**config.mk**
```make
export PLATFORM = ihp-sg13g2
export DESIGN_NAME = clock_set_ctrl_flat
export DESIGN_NICKNAME = d
export VERILOG_FILES = /design/src/rtl/clock_set_ctrl_if.sv /design/src/rtl/clock_set_ctrl.sv /design/src/flat_wrapper.sv
export SDC_FILE = /design/constraint.sdc
export NUM_CORES = 1
export LEC_CHECK = 0
export ABC_AREA = 1
export BUFFER_PORTS_ARGS = -buffer_cell sg13g2_buf_2
export CAP_MARGIN = 20
export CORE_ASPECT_RATIO = 0.8
export CORE_MARGIN = 24
export CORE_UTILIZATION = 50
export DETAILED_ROUTE_END_ITERATION = 7
export GPL_TIMING_DRIVEN = 1
export MAX_ROUTING_LAYER = Metal4
export PLACE_DENSITY = 0.73
export SYNTH_ARGS = -nofsm -noshare
export SYNTH_HDL_FRONTEND = slang
export SYNTH_SLANG_ARGS = --single-unit
export TNS_END_PERCENT = 100
```
**constraint.sdc**
```tcl
create_clock -name clk -period 1.9 [get_ports clk]
set_input_delay 0.095 -clock clk [delete_from_list [all_inputs] [get_ports clk]]
set_output_delay 0.095 -clock clk [all_outputs]
set_load 0.05 [all_outputs]
```
**src/rtl/clock_set_ctrl_if.sv**
```systemverilog
// Button and display bus for clock_set_ctrl.
// The button side (master) drives the debounced button levels. The controller
// side (slave) drives the time fields, the display selects and the debug state.
// There is no valid/ready handshake: buttons are levels sampled on every clk
// rising edge, and every output is a register that is valid on every cycle.
interface clock_set_ctrl_if;
    logic       btn_mode;
    logic       btn_inc;
    logic [4:0] hours;
    logic [5:0] minutes;
    logic [5:0] seconds;
    logic       sel_hour;
    logic       sel_min;
    logic       setting;
    logic [1:0] state_dbg;

    modport master (
        output btn_mode, btn_inc,
        input  hours, minutes, seconds, sel_hour, sel_min, setting, state_dbg
    );

    modport slave (
        input  btn_mode, btn_inc,
        output hours, minutes, seconds, sel_hour, sel_min, setting, state_dbg
    );
endinterface

```
**src/rtl/clock_set_ctrl.sv**
```systemverilog
// Timekeeping and time-set controller for the digital clock.
// Keeps hours/minutes/seconds, lets the user set hours then minutes with the
// mode/inc buttons, and blinks the field being edited through the display
// selects (sel=1 digits, sel=0 blank). All outputs are registered.
// Optional build macro: CLOCK_SET_AUTO_REPEAT_EN enables auto-repeat of a held
// inc button in the set states (HOLD_TICKS first delay, REPEAT_TICKS interval).
module clock_set_ctrl #(
    parameter int TICKS_PER_SEC    = 50000000,
    parameter int BLINK_HALF_TICKS = 25000000,
    parameter int HOLD_TICKS       = 25000000,
    parameter int REPEAT_TICKS     = 10000000
) (
    input  logic             clk,
    input  logic             reset_,
    clock_set_ctrl_if.slave  bus
);

    localparam int PW = $clog2(TICKS_PER_SEC);
    localparam int BW = $clog2(BLINK_HALF_TICKS + 1);

    // Reject parameter values the counters cannot represent.
    if (TICKS_PER_SEC < 2 || BLINK_HALF_TICKS < 1 || HOLD_TICKS < 1 || REPEAT_TICKS < 1) begin : g_bad_param
        $error("clock_set_ctrl: invalid parameter value");
    end

    typedef enum logic [1:0] {
        ST_RUN      = 2'd0,
        ST_SET_HOUR = 2'd1,
        ST_SET_MIN  = 2'd2
    } state_t;

    state_t          state_q, state_d;
    logic [PW-1:0]   presc_q, presc_d;
    logic [BW-1:0]   blink_cnt_q, blink_cnt_d;
    logic            blink_q, blink_d;
    logic [4:0]      hours_q, hours_d;
    logic [5:0]      minutes_q, minutes_d;
    logic [5:0]      seconds_q, seconds_d;
    logic            mode_prev_q, inc_prev_q;
    logic            sel_hour_q, sel_hour_d;
    logic            sel_min_q, sel_min_d;
    logic            setting_q, setting_d;

    logic            mode_press;
    logic            inc_press;
    logic            inc_evt;

    assign mode_press = bus.btn_mode & ~mode_prev_q;
    assign inc_press  = bus.btn_inc & ~inc_prev_q;

`ifdef CLOCK_SET_AUTO_REPEAT_EN
    localparam int RMAX = (HOLD_TICKS > REPEAT_TICKS) ? HOLD_TICKS : REPEAT_TICKS;
    localparam int RW   = $clog2(RMAX + 1);

    // rep_cnt_q counts cycles since the press (or since the last repeat);
    // zero means no press is being tracked. rep_phase_q is set once the
    // initial hold delay has expired and the shorter repeat interval applies.
    logic [RW-1:0] rep_cnt_q, rep_cnt_d;
    logic          rep_phase_q, rep_phase_d;
    logic          rep_fire;

    // Auto-repeat tracking: restart on a press, clear on release or state change.
    always_comb begin
        rep_cnt_d   = rep_cnt_q;
        rep_phase_d = rep_phase_q;
        rep_fire    = 1'b0;
        if (state_q == ST_RUN || mode_press || !bus.btn_inc) begin
            rep_cnt_d   = '0;
            rep_phase_d = 1'b0;
        end else if (inc_press) begin
            rep_cnt_d   = RW'(1);
            rep_phase_d = 1'b0;
        end else if (rep_cnt_q != '0) begin
            if ((!rep_phase_q && rep_cnt_q == RW'(HOLD_TICKS)) ||
                ( rep_phase_q && rep_cnt_q == RW'(REPEAT_TICKS))) begin
                rep_fire    = 1'b1;
                rep_cnt_d   = RW'(1);
                rep_phase_d = 1'b1;
            end else begin
                rep_cnt_d = rep_cnt_q + RW'(1);
            end
        end
    end

    // Auto-repeat registers.
    always_ff @(posedge clk) begin
        if (reset_) begin
            rep_cnt_q   <= '0;
            rep_phase_q <= 1'b0;
        end else begin
            rep_cnt_q   <= rep_cnt_d;
            rep_phase_q <= rep_phase_d;
        end
    end

    assign inc_evt = inc_press | rep_fire;
`else
    assign inc_evt = inc_press;
`endif

    // Next state, time keeping/editing, blink and registered output values.
    always_comb begin
        state_d     = state_q;
        presc_d     = presc_q;
        hours_d     = hours_q;
        minutes_d   = minutes_q;
        seconds_d   = seconds_q;
        blink_d     = blink_q;
        blink_cnt_d = blink_cnt_q;

        case (state_q)
            ST_RUN: begin
                if (mode_press) begin
                    // Time freezes with seconds cleared for the edit.
                    state_d   = ST_SET_HOUR;
                    seconds_d = 6'd0;
                    presc_d   = '0;
                end else if (presc_q == PW'(TICKS_PER_SEC - 1)) begin
                    presc_d = '0;
                    if (seconds_q == 6'd59) begin
                        seconds_d = 6'd0;
                        if (minutes_q == 6'd59) begin
                            minutes_d = 6'd0;
                            hours_d   = (hours_q == 5'd23) ? 5'd0 : hours_q + 5'd1;
                        end else begin
                            minutes_d = minutes_q + 6'd1;
                        end
                    end else begin
                        seconds_d = seconds_q + 6'd1;
                    end
                end else begin
                    presc_d = presc_q + PW'(1);
                end
            end
            ST_SET_HOUR: begin
                if (mode_press) begin
                    state_d = ST_SET_MIN;
                end else if (inc_evt) begin
                    hours_d = (hours_q == 5'd23) ? 5'd0 : hours_q + 5'd1;
                end
            end
            ST_SET_MIN: begin
                if (mode_press) begin
                    // Prescaler restarts so a full second elapses before the first tick.
                    state_d = ST_RUN;
                    presc_d = '0;
                end else if (inc_evt) begin
                    minutes_d = (minutes_q == 6'd59) ? 6'd0 : minutes_q + 6'd1;
                end
            end
            default: begin
                state_d = ST_RUN;
                presc_d = '0;
            end
        endcase

        if (state_d != state_q) begin
            blink_d     = 1'b1;
            blink_cnt_d = '0;
        end else if (state_q == ST_RUN) begin
            blink_d     = 1'b1;
            blink_cnt_d = '0;
        end else if (blink_cnt_q == BW'(BLINK_HALF_TICKS - 1)) begin
            blink_d     = ~blink_q;
            blink_cnt_d = '0;
        end else begin
            blink_cnt_d = blink_cnt_q + BW'(1);
        end

        sel_hour_d = (state_d != ST_SET_HOUR) | blink_d;
        sel_min_d  = (state_d != ST_SET_MIN) | blink_d;
        setting_d  = (state_d != ST_RUN);
    end

    // State and output registers; button history resets high so a held
    // button gives no edge until it is released and pressed again.
    always_ff @(posedge clk) begin
        if (reset_) begin
            state_q     <= ST_RUN;
            presc_q     <= '0;
            blink_q     <= 1'b1;
            blink_cnt_q <= '0;
            hours_q     <= 5'd0;
            minutes_q   <= 6'd0;
            seconds_q   <= 6'd0;
            mode_prev_q <= 1'b1;
            inc_prev_q  <= 1'b1;
            sel_hour_q  <= 1'b1;
            sel_min_q   <= 1'b1;
            setting_q   <= 1'b0;
        end else begin
            state_q     <= state_d;
            presc_q     <= presc_d;
            blink_q     <= blink_d;
            blink_cnt_q <= blink_cnt_d;
            hours_q     <= hours_d;
            minutes_q   <= minutes_d;
            seconds_q   <= seconds_d;
            mode_prev_q <= bus.btn_mode;
            inc_prev_q  <= bus.btn_inc;
            sel_hour_q  <= sel_hour_d;
            sel_min_q   <= sel_min_d;
            setting_q   <= setting_d;
        end
    end

    assign bus.hours     = hours_q;
    assign bus.minutes   = minutes_q;
    assign bus.seconds   = seconds_q;
    assign bus.sel_hour  = sel_hour_q;
    assign bus.sel_min   = sel_min_q;
    assign bus.setting   = setting_q;
    assign bus.state_dbg = state_q;

endmodule

```
**src/flat_wrapper.sv**
```systemverilog
// flat-port wrapper written by rule: the top's interface ports become plain ports
module clock_set_ctrl_flat 
#(
    parameter int TICKS_PER_SEC    = 50000000,
    parameter int BLINK_HALF_TICKS = 25000000,
    parameter int HOLD_TICKS       = 25000000,
    parameter int REPEAT_TICKS     = 10000000
)
  (clk, reset_, bus_btn_mode, bus_btn_inc, bus_hours, bus_minutes, bus_seconds, bus_sel_hour, bus_sel_min, bus_setting, bus_state_dbg);
  clock_set_ctrl_if bus_i ();
  input  logic clk;
  input  logic reset_;
  input wire logic [$bits(bus_i.btn_mode)-1:0] bus_btn_mode;
  input wire logic [$bits(bus_i.btn_inc)-1:0] bus_btn_inc;
  output wire logic [$bits(bus_i.hours)-1:0] bus_hours;
  output wire logic [$bits(bus_i.minutes)-1:0] bus_minutes;
  output wire logic [$bits(bus_i.seconds)-1:0] bus_seconds;
  output wire logic [$bits(bus_i.sel_hour)-1:0] bus_sel_hour;
  output wire logic [$bits(bus_i.sel_min)-1:0] bus_sel_min;
  output wire logic [$bits(bus_i.setting)-1:0] bus_setting;
  output wire logic [$bits(bus_i.state_dbg)-1:0] bus_state_dbg;
  assign bus_i.btn_mode = bus_btn_mode;
  assign bus_i.btn_inc = bus_btn_inc;
  assign bus_hours = bus_i.hours;
  assign bus_minutes = bus_i.minutes;
  assign bus_seconds = bus_i.seconds;
  assign bus_sel_hour = bus_i.sel_hour;
  assign bus_sel_min = bus_i.sel_min;
  assign bus_setting = bus_i.setting;
  assign bus_state_dbg = bus_i.state_dbg;
  clock_set_ctrl #(.TICKS_PER_SEC(TICKS_PER_SEC), .BLINK_HALF_TICKS(BLINK_HALF_TICKS), .HOLD_TICKS(HOLD_TICKS), .REPEAT_TICKS(REPEAT_TICKS)) u_core (.clk(clk), .reset_(reset_), .bus(bus_i));
endmodule
```
==> out/qor.yml, run 1 <==
place:
  portBuffers: 25
  numPlacedInstances: 566
  dpl.hpwl_um: 8780
  gp_congestion: 0.589
  pre_cts_ws_ps: 56.6
yosys:
  ys.flop_type: "dfrbpq_1"
  synth_top_cell_by_area: "dfrbpq_1"
  synth_area_um2: 6820
  synth_warnings: 1
  ys_ff_latch: 76
  syn_inst: 455
  netlist-cell-type-count: 24
  ys_seq_area_frac: 0.546
  synth_top_area_share: 0.546
  yosysMostFrequentCell: "dfrbpq_1"
  synthTopCellsByCount: "dfrbpq_1, inv_1, nor2_1, nor3_1, nand2_1"
  ys_top_cells_by_area: "dfrbpq_1, nor2_1, nor3_1"
  synth_area_per_cell_um2: 15.0
timing:
  finalCritPeriodShare: 0.931
  finalSetupViolations: 0
  fin_hold_ws_ps: 281
  period_needed_ps: 1770
  fmax_ghz: 0.565
  fin_ws_ps: 130
  worst_slew_pin_slew_ps: 258
  fin_skew_ps: 6.76
  hold_viol_final: 0
  drv_fanout: 1
  fin_setup_tns_ps: 0
  relSlewSlack: 0.897
  final_max_slew_viol_count: 0
min_path:
  min_to: "u_core.blink_cnt_q[0]"
  min_path_cells: 1
  hold_path_class: "reg -> reg"
  min-delay-start: "u_core.blink_cnt_q[0]"
drt:
  via_count: 3248
  post_drt_wl_per_cell_um: 18.6
  detail_route.first_pass.iterations: 4
  dr.first_iter.drc_count: 188
  viasPerCell: 5.43
  wirelength_um: 11100
  drc: 0
  drtAntennaViolNets: 0
critical_path:
  crit_chain: "nand2_2 > nor3_2 > nand4_1 > nor3_2 > nand3_1 > nor3_2 > nand3_1 > nor3_2 > buf_1 > nand2b_1 > a21oi_1"
  crit_buf_inv: 1
  critPathKind: "reg -> reg"
  required_ps: 2100
  path_delay_family: "simple AND/OR/NAND/NOR gates"
  reg2regPathDepth: 11
  cp-start-kind: "flop"
  arrival_ps: 1970
  rr_endpoint: "u_core.blink_cnt_q[21]"
  r2r_slack_ps: 130
  crit_fanout: 5
  critPathCaptureType: "flop"
  crit_top_cell: "nor3_2"
  worstReg2RegStart: "u_core.blink_cnt_q[0]"
  cp_slowest_cell: "dfrbpq_1"
  slowest_delay_ps: 200
layout:
  fillers: 681
  syn_to_final_growth_pct: 20.8
  antenna_cells: 0
  nets: 600
  final_cells: 598
  drive_gt1_frac: 0.0953
grt:
  grt-ovfl-total: 0
  grt_max_degree: 17
  antenna_found_initial: 0
  grt_pass1_wl_um: 18900
  grt_pass1_vias: 3241
  grt_usage: 0.0815
clock_tree:
  clk_latency_ps: 330
  clk_path_buf_depth: 2
  cts_tree: "done"
  h-tree-depth: 4
  cts_buffers: 17
  cts.sinks: 76
  root_buffer: "buf_4"
  clk_pin_slew_ps: 30
floorplanning:
  die-area_um2: 27200
  start_util: 0.533
  die_width_um: 179
  tap_cells: 0
  fp.dieH_um: 152
  core-area_um2: 12800
  rows: 26
  io_pins: 26
pwr:
  power_density_nw_per_um2: 402
  power_leakage_uw: 0.314
  ir_worst_vdd_mv: 5.41
  power.total_uw: 3310
status:
  violations: "fanout limit"
  outcome: "finished with violations"
run:
  maxCapViolCount: 0
-- state kept, by name, summed over array words and instances (netlist names) --
| register | cells |
|---|---|
| u_core.presc_q | 26 |
| u_core.bus.setting | 1 |
| u_core.blink_cnt_q | 25 |
| u_core.blink_q | 1 |
| u_core.bus.sel_min | 1 |
| u_core.mode_prev_q | 1 |
| u_core.bus.sel_hour | 1 |
| u_core.bus.hours | 5 |
| u_core.inc_prev_q | 1 |
| u_core.bus.minutes | 6 |
| u_core.bus.state_dbg | 2 |
| u_core.bus.seconds | 6 |
-- layer usage --
layer,wire length (um),track usage
Metal2,5620,0.137
Metal3,5220,0.102
Metal4,304,0
Metal5,0,-
-- power by group --
group          switching (uW)  internal [uW]
registers                5.34           2170
logic                    66.4           21.9
clock network             410            639
-- cells in the final DEF, fill, tap and decap left out, drive strengths merged, types with 23 or more instances in the layout --
cell / netlist / routed
buf: 7 / 68
nand3: 23 / 23
a21oi: 24 / 24
dfrbpq: 76 / 76
tiehi: 1 / 76
nor3: 56 / 56
inv: 74 / 78
nor2: 71 / 71
nand2: 47 / 47
o21ai: 25 / 25
-- worst reg2reg max path: stages (launching register included) --
cell,delay [ps]
dfrbpq_1,200
nand2_2,80
nor3_2,160
nand4_1,190
nor3_2,150
nand3_1,160
nor3_2,120
nand3_1,140
nor3_2,190
buf_1,120
nand2b_1,60
a21oi_1,70
-- timing repair --
| item | CTS | global route |
|---|---|---|
| endpoints found under the setup margin | 0 | 21 |
| gates resized for setup | 0 | 3 |
| endpoints found under the hold margin | 6 | 0 |
| hold buffers | 3 | 0 |
| setup buffers | 0 | 8 |
-- logic make-up after synthesis --
logic type / Yosys count / share of synthesized area
AO/OA/AOI/OAI: 52 / 0.0708
other: 1 / 0.00106
AND/OR/NAND/NOR: 239 / 0.303
XOR/XNOR: 6 / 0.0128
buffers and inverters: 81 / 0.0665
flip-flops: 76 / 0.546
-- per-stage QoR --
| step | area [um^2] | util |
|---|---|---|
| after floorplan | 7360 | - |
| after global placement | 7680 | 0.601 |
| after detailed placement | 7680 | 0.601 |
| after CTS | 8150 | 0.637 |
| after global routing | 8240 | 0.644 |
| final | 8240 | 0.644 |
-- how the worst max path moves through the flow --
stage | endpoint | start | depth (start not counted) | slack (ps)
finish | u_core.blink_cnt_q[21] | u_core.blink_cnt_q[0] | 11 | 130
global route | u_core.blink_cnt_q[23] | u_core.blink_cnt_q[2] | 11 | -20
CTS | u_core.presc_q[25] | u_core.presc_q[0] | 12 | 30
detailed placement | u_core.presc_q[25] | u_core.presc_q[0] | 12 | 60
global placement | u_core.bus.minutes[5] | u_core.presc_q[0] | 12 | 170
floorplan | u_core.presc_q[25] | u_core.presc_q[0] | 12 | 290
-- area by class of cell --
class | instances | area, um^2 | share of cell area
inverter | 74 | 403 | 0.0489
tie | 76 | 552 | 0.0670
sequential | 76 | 3720 | 0.452
clock buffer | 17 | 392 | 0.0476
clock inverter | 4 | 21.8 | 0.00264
timing repair buffer | 54 | 495 | 0.0601
multi-input combinational | 297 | 2650 | 0.322
Power figures use the tool's default switching activity.
==> inputs of run 2 (changes only) <==
--- a/config.mk
+++ b/config.mk
@@ -14,7 +14,7 @@
 export DETAILED_ROUTE_END_ITERATION = 7
 export GPL_TIMING_DRIVEN = 1
 export MAX_ROUTING_LAYER = Metal4
-export PLACE_DENSITY = 0.73
+export PLACE_DENSITY = 0.82
 export SYNTH_ARGS = -nofsm -noshare
 export SYNTH_HDL_FRONTEND = slang
 export SYNTH_SLANG_ARGS = --single-unit
==> out/qor.yml, run 2 (same netlist as run 1, synthesis figures left out) <==
layout:
  fin_area_um2: 8310
  fin_util: 0.650
  regArea_um2: 3730
  regMostFlops: "u_core.presc_q"
  syn_to_final_growth_pct: 22.0
  final_cell_mix: "inv_1, tiehi, dfrbpq_1"
  reg_top3: "u_core.presc_q (26), u_core.blink_cnt_q (25)"
  nets: 608
  antenna_cells: 0
  largest_reg_flops: 26
  fillers: 643
  drive_gt1_frac: 0.106
  multiInputGateArea_um2: 2670
pwr:
  share_clk_of_total_power: 0.319
  power.total_uw: 3320
  pwr-share-seq: 0.655
  switchingPower_uw: 489
  power_frac_comb: 0.026
  power_density_nw_per_um2: 399
  p_sw_frac: 0.147
  power_leakage_uw: 0.317
  p_int_uw: 2830
  ir_worst_vdd_mv: 4.32
drt:
  highest_layer: "Metal4"
  drtAntennaViolNets: 0
  viasPerCell: 5.53
  wl_metal2_um: 5840
  drc: 0
  post_drt_wl_per_cell_um: 18.9
  wirelength_um: 11500
  wl_metal4_um: 483
  dr.first_iter.drc_count: 220
  via_count: 3351
  detail_route.first_pass.iterations: 4
  wl_metal3_um: 5130
clock_tree:
  clk_latency_ps: 330
  cts.sinks: 76
  clk_pin_slew_ps: 30
  cts_tree: "done"
  clk_path_buf_depth: 2
  h-tree-depth: 4
  cts_buffers: 17
  root_buffer: "buf_4"
floorplanning:
  die_width_um: 179
  start_util: 0.533
  rows: 26
  die-area_um2: 27200
  tap_cells: 0
  fp.dieH_um: 152
  core-area_um2: 12800
  io_pins: 26
timing:
  relSlewSlack: 0.853
  hold_viol_final: 0
  finalSetupViolations: 0
  fmax_ghz: 0.543
  worst_slew_pin_slew_ps: 368
  fin_skew_ps: 4.90
  period_needed_ps: 1840
  grt_setup_unrepaired: "yes"
  fin_hold_ws_ps: 291
  drv_fanout: 1
  fin_ws_ps: 57.4
  final_max_slew_viol_count: 0
  finalCritPeriodShare: 0.970
place:
  portBuffers: 25
  pre_cts_ws_ps: 71.5
  dpl.hpwl_um: 8570
  gp_congestion: 0.601
  dpl-instance-area_um2: 7650
critical_path:
  cp_slowest_cell: "dfrbpq_1"
  crit_buf_inv: 1
  slowest_delay_ps: 220
  crit_fanout: 5
  critPathCaptureType: "flop"
  crit_top_cell: "nand3_1"
  critPathKind: "reg -> reg"
  path_delay_family: "simple AND/OR/NAND/NOR gates"
  cp-start-kind: "flop"
  crit_chain: "nand3_1 > nor2b_1 > nand4_1 > nor2_2 > nand3_1 > nor3_2 > nand3_1 > nor3_2 > nand3_1 > inv_1 > nor2_1 > nor2_2"
  required_ps: 2110
  arrival_ps: 2060
run:
  maxCapViolCount: 0
min_path:
  hold_path_class: "reg -> reg"
grt:
  antenna_found_initial: 0
  grt_usage: 0.0809
  grt_pass1_vias: 3322
  grt-ovfl-total: 0
  grt_max_degree: 17
  grt_pass1_wl_um: 18900
status:
  outcome: "finished with violations"
  violations: "fanout limit"
==> run 2: cell type report <==
| cell class | instances | share of cell area |
|---|---|---|
| Multi-Input combinational cell | 297 | 0.321 |
| Clock buffer | 17 | 0.0471 |
| Inverter | 74 | 0.0489 |
| Tie cell | 76 | 0.0663 |
| Sequential cell | 76 | 0.448 |
| Clock inverter | 4 | 0.00262 |
| Timing Repair Buffer | 62 | 0.0659 |
==> run 2: final timing paths <==
| kind | from | end | slack, ps | cells past startpoint |
|---|---|---|---|---|
| max | u_core.presc_q[0] | u_core.presc_q[25] | 60 | 12 |
| min | u_core.blink_cnt_q[14] | u_core.blink_cnt_q[14] | 290 | 1 |
| min reg2reg | u_core.blink_cnt_q[14] | u_core.blink_cnt_q[14] | 290 | 1 |
| max reg2reg | u_core.presc_q[0] | u_core.presc_q[25] | 60 | 12 |
==> run 2: per-stage QoR <==
stage,instances,setup TNS [ps]
floorplan,530,0
global placement,564,0
detailed placement,564,0
CTS,588,0
global route,606,-392
finish,606,0
==> run 2: power by group through the flow <==
stage               Clock [uW]  Sequential, uW  Combinational [uW]
global placement             0            2190                78.4
detailed placement           0            2190                79.8
floorplan                    0            2200                53.0
global route              1150            2170                99.2
CTS                       1080            2170                84.1
finish                    1060            2170                87.6
==> run 2: routing by layer <==
| layer | vias up | GRT usage |
|---|---|---|
| Metal1 | 1768 | - |
| Metal2 | 1469 | 0.136 |
| Metal3 | 114 | 0.101 |
| Metal4 | 0 | 0.000811 |
| Metal5 | - | - |
==> run 2: timing repair <==
action	4_1_cts	5_1_grt
hold buffers	3	0
hold endpoints to repair	5	0
setup endpoints to repair	0	20
setup buffers	0	18
resized for setup	0	10
